### src/rtl/resource_arbiter_ctrl.sv
// Round-robin time-multiplexer for one shared resource: fixed-length grant windows,
// lock-based extension bounded by per-requester starvation watchdogs, and per-requester flush.
module resource_arbiter_ctrl #(
  parameter int NUM_REQ     = 2,
  parameter int HOLD_CYCLES = 1,
  parameter int MAX_WAIT    = 8,
  parameter int ID_W        = (NUM_REQ > 1) ? $clog2(NUM_REQ) : 1
) (
  input  logic               clk,
  input  logic               reset,
  input  logic [NUM_REQ-1:0] req,
  input  logic [NUM_REQ-1:0] lock,
  input  logic [NUM_REQ-1:0] flush,
  output logic [NUM_REQ-1:0] grant,
  output logic [ID_W-1:0]    owner_id,
  output logic               busy,
  output logic [NUM_REQ-1:0] stall,
  output logic [NUM_REQ-1:0] starved,
  output logic               fsm_state
);

  localparam int CNT_W = $clog2(MAX_WAIT + 1);
  localparam logic [CNT_W-1:0] MAX_CNT = CNT_W'(MAX_WAIT);
  localparam logic [7:0] HOLD_LOAD = 8'(HOLD_CYCLES - 1);

  typedef enum logic {
    IDLE = 1'b0,
    HOLD = 1'b1
  } state_t;

  state_t             state, state_n;
  logic [NUM_REQ-1:0] grant_n;
  logic [ID_W-1:0]    owner_n;
  logic               busy_n;
  logic [ID_W-1:0]    ptr, ptr_n, ptr_inc, win;
  logic [7:0]         hold_cnt, hold_n;
  logic [CNT_W-1:0]   wait_cnt [NUM_REQ];
  logic [NUM_REQ-1:0] ereq;
  logic               other_starved;

  assign ereq          = req & ~flush;
  assign stall         = ereq & ~grant;
  assign other_starved = |(starved & ~grant);
  assign fsm_state     = logic'(state);

  // Starved requesters take absolute priority (lowest index); otherwise circular search from p.
  function automatic logic [ID_W-1:0] pick_winner(input logic [NUM_REQ-1:0] r,
                                                  input logic [NUM_REQ-1:0] s,
                                                  input logic [ID_W-1:0]    p);
    logic [ID_W-1:0] starve_idx, hi_idx, lo_idx;
    logic            starve_hit, hi_hit;
    starve_idx = '0;
    hi_idx     = '0;
    lo_idx     = '0;
    starve_hit = 1'b0;
    hi_hit     = 1'b0;
    for (int i = NUM_REQ - 1; i >= 0; i--) begin
      if (r[i] && s[i]) begin
        starve_idx = ID_W'(i);
        starve_hit = 1'b1;
      end
      if (r[i] && (i >= int'(p))) begin
        hi_idx = ID_W'(i);
        hi_hit = 1'b1;
      end
      if (r[i]) lo_idx = ID_W'(i);
    end
    if (starve_hit)  return starve_idx;
    else if (hi_hit) return hi_idx;
    else             return lo_idx;
  endfunction

  always_comb begin
    state_n = state;
    grant_n = grant;
    owner_n = owner_id;
    busy_n  = busy;
    ptr_n   = ptr;
    hold_n  = hold_cnt;
    ptr_inc = (owner_id == ID_W'(NUM_REQ - 1)) ? '0 : owner_id + ID_W'(1);
    // On a release the search already starts from the advanced pointer.
    win     = pick_winner(ereq, starved, (state == HOLD) ? ptr_inc : ptr);
    case (state)
      IDLE: begin
        if (|ereq) begin
          state_n = HOLD;
          grant_n = NUM_REQ'(1) << win;
          owner_n = win;
          busy_n  = 1'b1;
          hold_n  = HOLD_LOAD;
        end
      end
      HOLD: begin
        if (!ereq[owner_id]) begin
          // Abort beats window end: no re-arbitration on this edge.
          state_n = IDLE;
          grant_n = '0;
          busy_n  = 1'b0;
          ptr_n   = ptr_inc;
        end else if (hold_cnt != 8'd0) begin
          hold_n = hold_cnt - 8'd1;
        end else if (lock[owner_id] && !other_starved) begin
          hold_n = HOLD_LOAD;
        end else begin
          ptr_n = ptr_inc;
          if (|ereq) begin
            grant_n = NUM_REQ'(1) << win;
            owner_n = win;
            hold_n  = HOLD_LOAD;
          end else begin
            state_n = IDLE;
            grant_n = '0;
            busy_n  = 1'b0;
          end
        end
      end
      default: state_n = IDLE;
    endcase
  end

  always_ff @(posedge clk or negedge reset) begin
    if (!reset) begin
      state    <= IDLE;
      grant    <= '0;
      owner_id <= '0;
      busy     <= 1'b0;
      ptr      <= '0;
      hold_cnt <= '0;
    end else begin
      state    <= state_n;
      grant    <= grant_n;
      owner_id <= owner_n;
      busy     <= busy_n;
      ptr      <= ptr_n;
      hold_cnt <= hold_n;
    end
  end

  // Wait counters saturate at MAX_WAIT; starved lags the counter by one cycle and clears with it.
  always_ff @(posedge clk or negedge reset) begin
    if (!reset) begin
      starved <= '0;
      for (int i = 0; i < NUM_REQ; i++) wait_cnt[i] <= '0;
    end else begin
      for (int i = 0; i < NUM_REQ; i++) begin
        if (grant[i] || !ereq[i]) begin
          wait_cnt[i] <= '0;
          starved[i]  <= 1'b0;
        end else begin
          if (wait_cnt[i] != MAX_CNT) wait_cnt[i] <= wait_cnt[i] + CNT_W'(1);
          starved[i] <= (wait_cnt[i] == MAX_CNT);
        end
      end
    end
  end

endmodule

### config.mk
export PLATFORM = ihp-sg13g2
export DESIGN_NAME = resource_arbiter_ctrl
export DESIGN_NICKNAME = d
export VERILOG_FILES = /design/src/rtl/resource_arbiter_ctrl.sv
export SDC_FILE = /design/constraint.sdc
export NUM_CORES = 1
export LEC_CHECK = 0
export BUFFER_PORTS_ARGS = -buffer_cell sg13g2_buf_1
export CORE_MARGIN = 20
export CORE_UTILIZATION = 35
export DETAILED_ROUTE_END_ITERATION = 16
export SYNTH_ARGS = -nofsm -noshare
export SYNTH_HDL_FRONTEND = slang
export SYNTH_SLANG_ARGS = --single-unit
### constraint.sdc
create_clock -name clk -period 2.7 [get_ports clk]
set_input_delay 0.27 -clock clk [delete_from_list [all_inputs] [get_ports clk]]
set_output_delay 0.27 -clock clk [all_outputs]
set_load 0.005 [all_outputs]
==> flow_summary_export.csv, run 1 <==
group,metric,value,unit
layout,drive_gt1_share,3.97,%
sta,finalCritPeriodShare,44.1,%
detailed_routing,via_count,930,
layout,area_growth,9.35,%
power,report.power.total,1.04,mW
cts,ctsResizeCount,0,
placed_design,place_inst,146,
detailed_routing,drtPass1Iterations,4,
setup_path,worstSetupPathType,"flop to flop",
setup_path,worst-path-buf-inv,0,
yosys,post_synth.cell_area_avg,16.7,um^2
detailed_routing,via_per_inst,6.16,
placed_design,pre_cts_ws,1440,ps
grt,grt_pass1_wl,5810,um
setup_path,required,2770,ps
layout,layout_common_cells,"dfrbpq_1, buf_1, nor2_1, o21ai_1, nand2_1",
cts,cts.sinks,24,
cts,cts.path.max_buffers,2,
sta,setup_violations,0,
yosys,synth_seq_cells,24,
cts,cts_made_buffers,5,
sta,finalWorstSetupSlack,1510,ps
sta,max_freq,839,MHz
sta,tns,0,ps
grt,grt_overflow,0,
power,p_per_area,447,nW/um^2
yosys,seq_area_frac_synth,55.1,%
die,die_w,118,um
layout,num_antenna_cells,0,
power,p_leak,205,nW
layout,mostFrequentLayoutCell,"dfrbpq_1",
setup_path,cp_top_family,"simple AND/OR/NAND/NOR gates",
die,io_pins,17,
grt,grt_pass1_vias,961,
sta,fin_skew,5.12,ps
die,die_h,118,um
yosys,yosys_warnings,1,
setup_path,worstSetupEndpointType,"flop",
sta,drv_slew,0,
sta,rsz0062_at_grt,"no",
layout,final_core_util,41.8,%
detailed_routing,ant_nets,0,
sta,hold_viol,0,
detailed_routing,remaining_drc_errors,0,
detailed_routing,drtIter0Drc,63,
sta,fin_crit,1190,ps
hold_path,hold_class,"flop to flop",
cts,cts-root-buf,"buf_4",
cts,cts_tree,"built",
yosys,synth_cells,128,
grt,antenna_found_initial,0,
setup_path,arrival,1260,ps
cts,clk_latency,190,ps
run,maxCapViolCount,0,
setup_path,slowest_stage,"nor4_1",
placed_design,io_buffers,16,
die,initial_utilization,38.2,%
setup_path,slowest_delay,300,ps
die,core-area,5580,um^2
power,vdd_ir_drop_max,3.29,mV
cts,cts_hold_buffers,0,
placed_design,dpl-instance-area,2260,um^2
yosys,syn_area,2140,um^2
grt,grt_max_degree,9,
layout,design_area,2340,um^2
cts,cts_setup_buffers,0,
run_status,status,"finished, final reports clean",
die,rows,19,
cts,htreeDepth,2,
detailed_routing,routed_wl,3550,um
setup_path,crit_chain,"nor4_1, nand2_1, o21ai_1, nand3b_1, nand3_1",
sta,drv_fanout,0,
cts,path_clk_slew,40,ps
yosys,synth.distinct_cells,24,
sta,max_slew_margin,87.9,%
yosys,syn_nets,136,
placed_design,dpl.hpwl,2840,um
die,n_tap_cell,0,
sta,worst_slew_pin_slew,303,ps
setup_path,cp_max_fo,4,
placed_design,gp_congestion,0.500,
setup_path,crit_path_start_kind,"flop",
layout,stdcell_count,151,
die,dieArea,14000,um^2
grt,grtUsageTotal,3.79,%
detailed_routing,wl_per_cell,23.5,um
layout,layout.nets,161,
sta,hold_slack,276,ps
## kinds of logic after synthesis
kind of cell | after synthesis | share of synthesized area, %
buffers and inverters | 12 | 3.48
xor gates and xnor gates | 6 | 4.08
muxes | 1 | 0.850
and+or+nand+nor | 59 | 24.4
AOI/OAI and AO/OA | 26 | 12.1
DFF | 24 | 55.1
## sequential cells by signal, summed over array words and instances (netlist names)
register and cells:
ptr 1, grant 2, hold_cnt 8, busy 1
fsm_state 1, wait_cnt 8, owner_id 1, starved 2
## synth_stat cells, drive strengths merged
cell type,n,share of area (%)
dfrbpq,24,55
nor2,13,4.4
o21ai,11,4.7
nand2,10,3.4
a21oi,9,3.8
inv,9,2.3
nand2b,8,3.7
nor3,8,3.4
a21o,5,3.0
nand3,5,2.1
xnor2,4,2.7
and2,3,1.3
buf,3,1.2
nand3b,3,1.8
nor2b,3,1.3
nor4,3,1.5
xor2,2,1.4
a221oi,1,0.68
and3,1,0.59
mux2,1,0.85
nand4,1,0.51
or2,1,0.42
## worst paths after layout
| kind | endpoint | slack (ps) | startpoint | cells after the start |
|---|---|---|---|---|
| max | grant[1] | 1510 | hold_cnt[2] | 5 |
| min | hold_cnt[7] | 280 | hold_cnt[7] | 2 |
| max reg2reg | grant[1] | 1510 | hold_cnt[2] | 5 |
| min reg2reg | hold_cnt[7] | 280 | hold_cnt[7] | 2 |
| max in group asynchronous | wait_cnt[2] | 1880 | reset | 3 |
| min in group asynchronous | busy | 300 | reset | 1 |
## power breakdown
part | internal [mW] | switching (mW)
Sequential | 0.591 | 0.0553
Clock | 0.0682 | 0.0695
Combinational | 0.114 | 0.146
## layer usage
metal,track usage [%],routed length [um],up-vias
Metal1,-,-,499
Metal2,9.25,1900,427
Metal3,6.29,1620,4
Metal4,0,26,0
Metal5,0,0,-
## cell type report
class                           instances  area, um^2
Inverter                                9        49.0
Multi-Input combinational cell         92         885
Sequential cell                        24        1180
Fill cell                             373        3250
Timing Repair Buffer                   21         152
Clock buffer                            5        72.6
## tightest hold or removal path: cells and delay by family (launching register included)
family / cells / cell delay, ps
AOI/OAI and AO/OA: 1 / 30
DFF: 1 / 180
buffers and inverters: 1 / 30
(Power assumes the default switching activity.)
==> run 2, diff against run 1 <==
==> constraint.sdc (replaced) <==
create_clock -name clk -period 1 [get_ports clk]
set_input_delay 0.1 -clock clk [delete_from_list [all_inputs] [get_ports clk]]
set_output_delay 0.1 -clock clk [all_outputs]
set_load 0.005 [all_outputs]
==> run 2 against run 1 <==
  * The flow now finishes with violations (setup timing)
  * Critical path depth stayed put
  * Via count increased by 6.9%
  * Sequential power rose to 2.6 times the previous value
  * Sequential share of layout area is 4.8 points lower
  * Utilization increased by 4.5 points
==> flow_summary_export.csv, run 2 (synthesized netlist as in run 1, its figures left out) <==
group,metric,value,unit
placed_design,place_inst,164,
detailed_routing,ant_nets,0,
run,maxCapViolCount,0,
detailed_routing,via_count,994,
cts,path_clk_slew,50,ps
detailed_routing,routed_wl,3860,um
setup_path,reg2regPathDepth,5,
cts,clk_latency,190,ps
power,vdd_ir_drop_max,10.0,mV
setup_path,rr_endpoint,"grant[1]",
die,initial_utilization,38.2,%
die,dieArea,14000,um^2
setup_path,worst-path-buf-inv,0,
layout,drive_gt1_share,12.0,%
sta,fin_skew,4.55,ps
sta,worst_slew_pin_slew,214,ps
placed_design,gp_congestion,0.502,
setup_path,timing.rr.start,"owner_id",
placed_design,pre_cts_ws,-83.7,ps
sta,setup_violations,2,
sta,hold_slack,209,ps
grt,grtUsageTotal,3.93,%
layout,mostFrequentLayoutCell,"buf_1",
hold_path,hold_class,"input port to flop",
setup_path,cp_max_fo,5,
hold_path,worstHoldStart,"flush[0]",
detailed_routing,remaining_drc_errors,0,
cts,cts-root-buf,"buf_4",
sta,finalCritPeriodShare,100,%
layout,stdcell_count,175,
power,report.power.total,3.10,mW
setup_path,slowest_delay,220,ps
layout,area_growth,21.2,%
setup_path,rrSetupSlack,-4,ps
setup_path,crit_chain,"mux2_1, and3_1, o21ai_1, nand3b_1, nand3_1",
cts,cts_made_buffers,5,
die,n_tap_cell,0,
grt,grt_pass1_vias,1007,
sta,finalWorstSetupSlack,-4.22,ps
die,rows,19,
detailed_routing,drtIter0Drc,50,
setup_path,worstSetupPathType,"flop to flop",
die,io_pins,17,
cts,htreeDepth,2,
setup_path,worstSetupEndpointType,"flop",
die,die_w,118,um
hold_path,holdPathEnd,"wait_cnt[5]",
sta,drv_slew,0,
sta,max_freq,996,MHz
placed_design,dpl.hpwl,3100,um
layout,design_area,2590,um^2
layout,layout_common_cells,"buf_1, dfrbpq_1, nor2_1, o21ai_1, inv_1",
setup_path,crit_path_start_kind,"flop",
setup_path,required,1070,ps
grt,grt_overflow,0,
cts,cts.sinks,24,
sta,drv_fanout,0,
layout,largest_registers,"hold_cnt x8, wait_cnt x8",
setup_path,slowest_stage,"dfrbpq_2",
detailed_routing,drtPass1Iterations,4,
setup_path,cp-startpoint,"owner_id",
power,p_per_area,1200,nW/um^2
power,p_leak,198,nW
detailed_routing,via_per_inst,5.68,
grt,antenna_found_initial,0,
grt,grt_max_degree,9,
layout,final_core_util,46.3,%
setup_path,cp_top_family,"simple AND/OR/NAND/NOR gates",
grt,grt_pass1_wl,6070,um
hold_path,holdPathStages,4,
sta,fin_crit,1000,ps
sta,tns,-8.20,ps
sta,hold_viol,0,
layout,num_antenna_cells,0,
placed_design,dpl-instance-area,2400,um^2
die,die_h,118,um
layout,layout.nets,185,
placed_design,io_buffers,16,
run_status,violations,"setup timing",
sta,max_slew_margin,91.5,%
detailed_routing,wl_per_cell,22.0,um
cts,cts.path.max_buffers,2,
cts,cts_tree,"built",
setup_path,arrival,1080,ps
sta,rsz0062_at_grt,"yes",
run_status,status,"finished with violations",
die,core-area,5580,um^2
cts,cts_hold_buffers,0,
[run 2: cell types whose count changed in the layout (fill, tap and decap cells not counted), moves of 3 or more]
| cell | before | now |
|---|---|---|
| a21oi_1 | 9 | 6 |
| a21oi_2 | 0 | 3 |
| buf_1 | 21 | 41 |
| buf_2 | 0 | 4 |
| nor4_1 | 3 | 0 |
| nor4_2 | 0 | 3 |
[run 2: worst min-delay path: stages]
cell and delay (ps):
buf_1 60, nor2b_1 50, nand2b_1 100, nor2_1 60
[run 2: where the power goes]
group          internal (mW)  switching, mW
logic                  0.468          0.552
clock network          0.184          0.193
registers               1.60          0.105
total                   2.25          0.849
[run 2: area by class of cell]
cell class	count	area, um^2
sequential	24	1180
inverter	9	49.0
fill	339	3000
multi-input combinational	92	954
clock buffer	5	72.6
timing repair buffer	45	334
[run 2: what timing repair did]
item,4_1_cts,5_1_grt
gates resized for setup,3,9
endpoints found under the hold margin,0,0
endpoints found under the setup margin,10,11
setup buffers,5,1
pin swaps,3,7
[run 2: worst max path at each step]
stage / end / slack (ps) / cells after the start
2_1_floorplan: grant[1] / 60 / 5
3_3_place_gp: grant[1] / -40 / 5
3_5_place_dp: hold_cnt[3] / -80 / 5
4_1_cts: grant[0] / 3 / 6
5_1_grt: grant[1] / -70 / 5
6_report: grant[1] / -4 / 5
[run 2: layer usage]
metal	part of all wire, %	track usage, %	wire (um)	up-vias
Metal5	0	0	0	-
Metal3	44	6.34	1700	11
Metal2	54	9.80	2090	434
Metal4	1.7	0	66	0
Metal1	-	-	-	549
==> run 3, diff against run 2 <==
==> constraint.sdc (replaced) <==
create_clock -name clk -period 1 [get_ports clk]
set_input_delay 0.1 -clock clk [delete_from_list [all_inputs] [get_ports clk]]
set_output_delay 0.1 -clock clk [all_outputs]
set_load 0.02 [all_outputs]
==> run 3 against run 2 <==
  * The run still ends with setup timing unresolved
  * Highest routed layer unchanged
  * Largest cell class unchanged
  * Sequential power about the same
  * Hold slack about the same
  * Design area about the same
  * Routed wire length about the same
==> flow_summary_export.csv, run 3 (synthesized netlist as in run 1, its figures left out) <==
group,metric,value,unit
run_status,status,"finished with violations",
run_status,violations,"setup timing",
die,die_w,118,um
detailed_routing,wl_metal4,71,um
grt,grt_pass1_wl,6070,um
sta,max_slew_margin,91.5,%
power,p_per_area,1220,nW/um^2
setup_path,worstSetupPathType,"flop to flop",
cts,cts.sinks,24,
cts,cts_hold_buffers,0,
placed_design,dpl.hpwl,3100,um
sta,fin_crit,1000,ps
detailed_routing,via_count,998,
detailed_routing,remaining_drc_errors,0,
placed_design,place_inst,164,
cts,path_clk_slew,50,ps
detailed_routing,ant_nets,0,
setup_path,arrival,1080,ps
hold_path,worstHoldStart,"flush[0]",
die,n_tap_cell,0,
sta,finalWorstSetupSlack,-4.21,ps
layout,num_antenna_cells,0,
setup_path,cp_max_fo,5,
cts,cts-root-buf,"buf_4",
die,rows,19,
die,dieArea,14000,um^2
setup_path,rrSetupSlack,-4,ps
die,initial_utilization,38.2,%
placed_design,gp_congestion,0.502,
detailed_routing,drtIter0Drc,50,
placed_design,io_buffers,16,
grt,grt_max_degree,9,
detailed_routing,wl_per_cell,22.1,um
sta,rsz0062_at_grt,"yes",
detailed_routing,wl_metal3,1700,um
sta,setup_violations,2,
setup_path,slowest_delay,220,ps
setup_path,crit_path_start_kind,"flop",
setup_path,slowest_stage,"dfrbpq_2",
sta,fin_skew,4.56,ps
sta,max_freq,996,MHz
layout,drive_gt1_share,12.6,%
cts,cts_made_buffers,5,
detailed_routing,drtPass1Iterations,4,
layout,mostFrequentLayoutCell,"buf_1",
layout,layout.nets,185,
die,die_h,118,um
detailed_routing,maxUsedRoutingLayer,"Metal4",
grt,antenna_found_initial,0,
layout,largest_registers,"hold_cnt x8, wait_cnt x8",
sta,hold_slack,209,ps
detailed_routing,routed_wl,3860,um
power,p_leak,197,nW
power,vdd_ir_drop_max,10.0,mV
placed_design,pre_cts_ws,-83.7,ps
setup_path,timing.rr.start,"owner_id",
cts,htreeDepth,2,
setup_path,worstSetupEndpointType,"flop",
grt,grtUsageTotal,3.93,%
setup_path,cp-startpoint,"owner_id",
hold_path,hold_class,"input port to flop",
sta,hold_viol,0,
detailed_routing,via_per_inst,5.70,
grt,grt_overflow,0,
sta,finalCritPeriodShare,100,%
detailed_routing,wl_metal2,2090,um
cts,cts.path.max_buffers,2,
layout,final_core_util,46.4,%
run,maxCapViolCount,0,
die,io_pins,17,
layout,stdcell_count,175,
sta,drv_slew,0,
cts,clk_latency,190,ps
die,core-area,5580,um^2
setup_path,crit_chain,"mux2_1, and3_1, o21ai_1, nand3b_1, nand3_1",
sta,worst_slew_pin_slew,214,ps
grt,grt_pass1_vias,1007,
layout,layout_common_cells,"buf_1, dfrbpq_1, nor2_1, o21ai_1, inv_1",
setup_path,required,1070,ps
layout,area_growth,21.2,%
cts,cts_tree,"built",
sta,drv_fanout,0,
[run 3: changes by cell type in the layout (fill, tap and decap cells not counted)]
cell   before  now
or2_1       1    0
or2_2       0    1
[run 3: power by group]
| group | switching [mW] | internal (mW) |
|---|---|---|
| logic | 0.597 | 0.470 |
| clock network | 0.193 | 0.184 |
| registers | 0.105 | 1.60 |
| total | 0.894 | 2.25 |
[run 3: layer usage]
metal	global-route usage (%)	up-vias
Metal5	0	-
Metal4	0	0
Metal3	6.34	13
Metal2	9.80	436
Metal1	-	549
[run 3: layout make-up]
type                    count  area (um^2)
clock buffers               5         72.6
fillers                   340         3000
inverters                   9         49.0
multi-input cells          92          956
flip-flops and latches     24         1180
repair buffers             45          334
[run 3: path summary, 6_finish.rpt]
kind | to | depth (start not counted)
max in group asynchronous | hold_cnt[3] | 2
min | wait_cnt[5] | 4
max | grant[1] | 5
min reg2reg | busy | 2
max reg2reg | grant[1] | 5
min in group asynchronous | ptr | 1
[run 3: metrics by stage]
stage | area (um^2) | setup TNS (ps) | total power, mW
global placement | 2400 | -202 | 2.58
finish | 2590 | -8.18 | 3.15
global route | 2590 | -401 | 3.31
detailed placement | 2400 | -396 | 2.62
CTS | 2530 | 0 | 3.05
floorplan | 2140 | 0 | 2.29
[run 3: critical path, delay by kind of cell (launching register included)]
family           cells  cell delay, ps
multiplexers         1             180
flip-flops           1             220
AO/OA/AOI/OAI        1             140
AND/OR/NAND/NOR      3             340
[run 3: what timing repair did]
item                                    4_1_cts  5_1_grt
setup buffers                                 5        1
pin swaps                                     3        7
endpoints found under the setup margin       10       12
gates resized for setup                       3       10
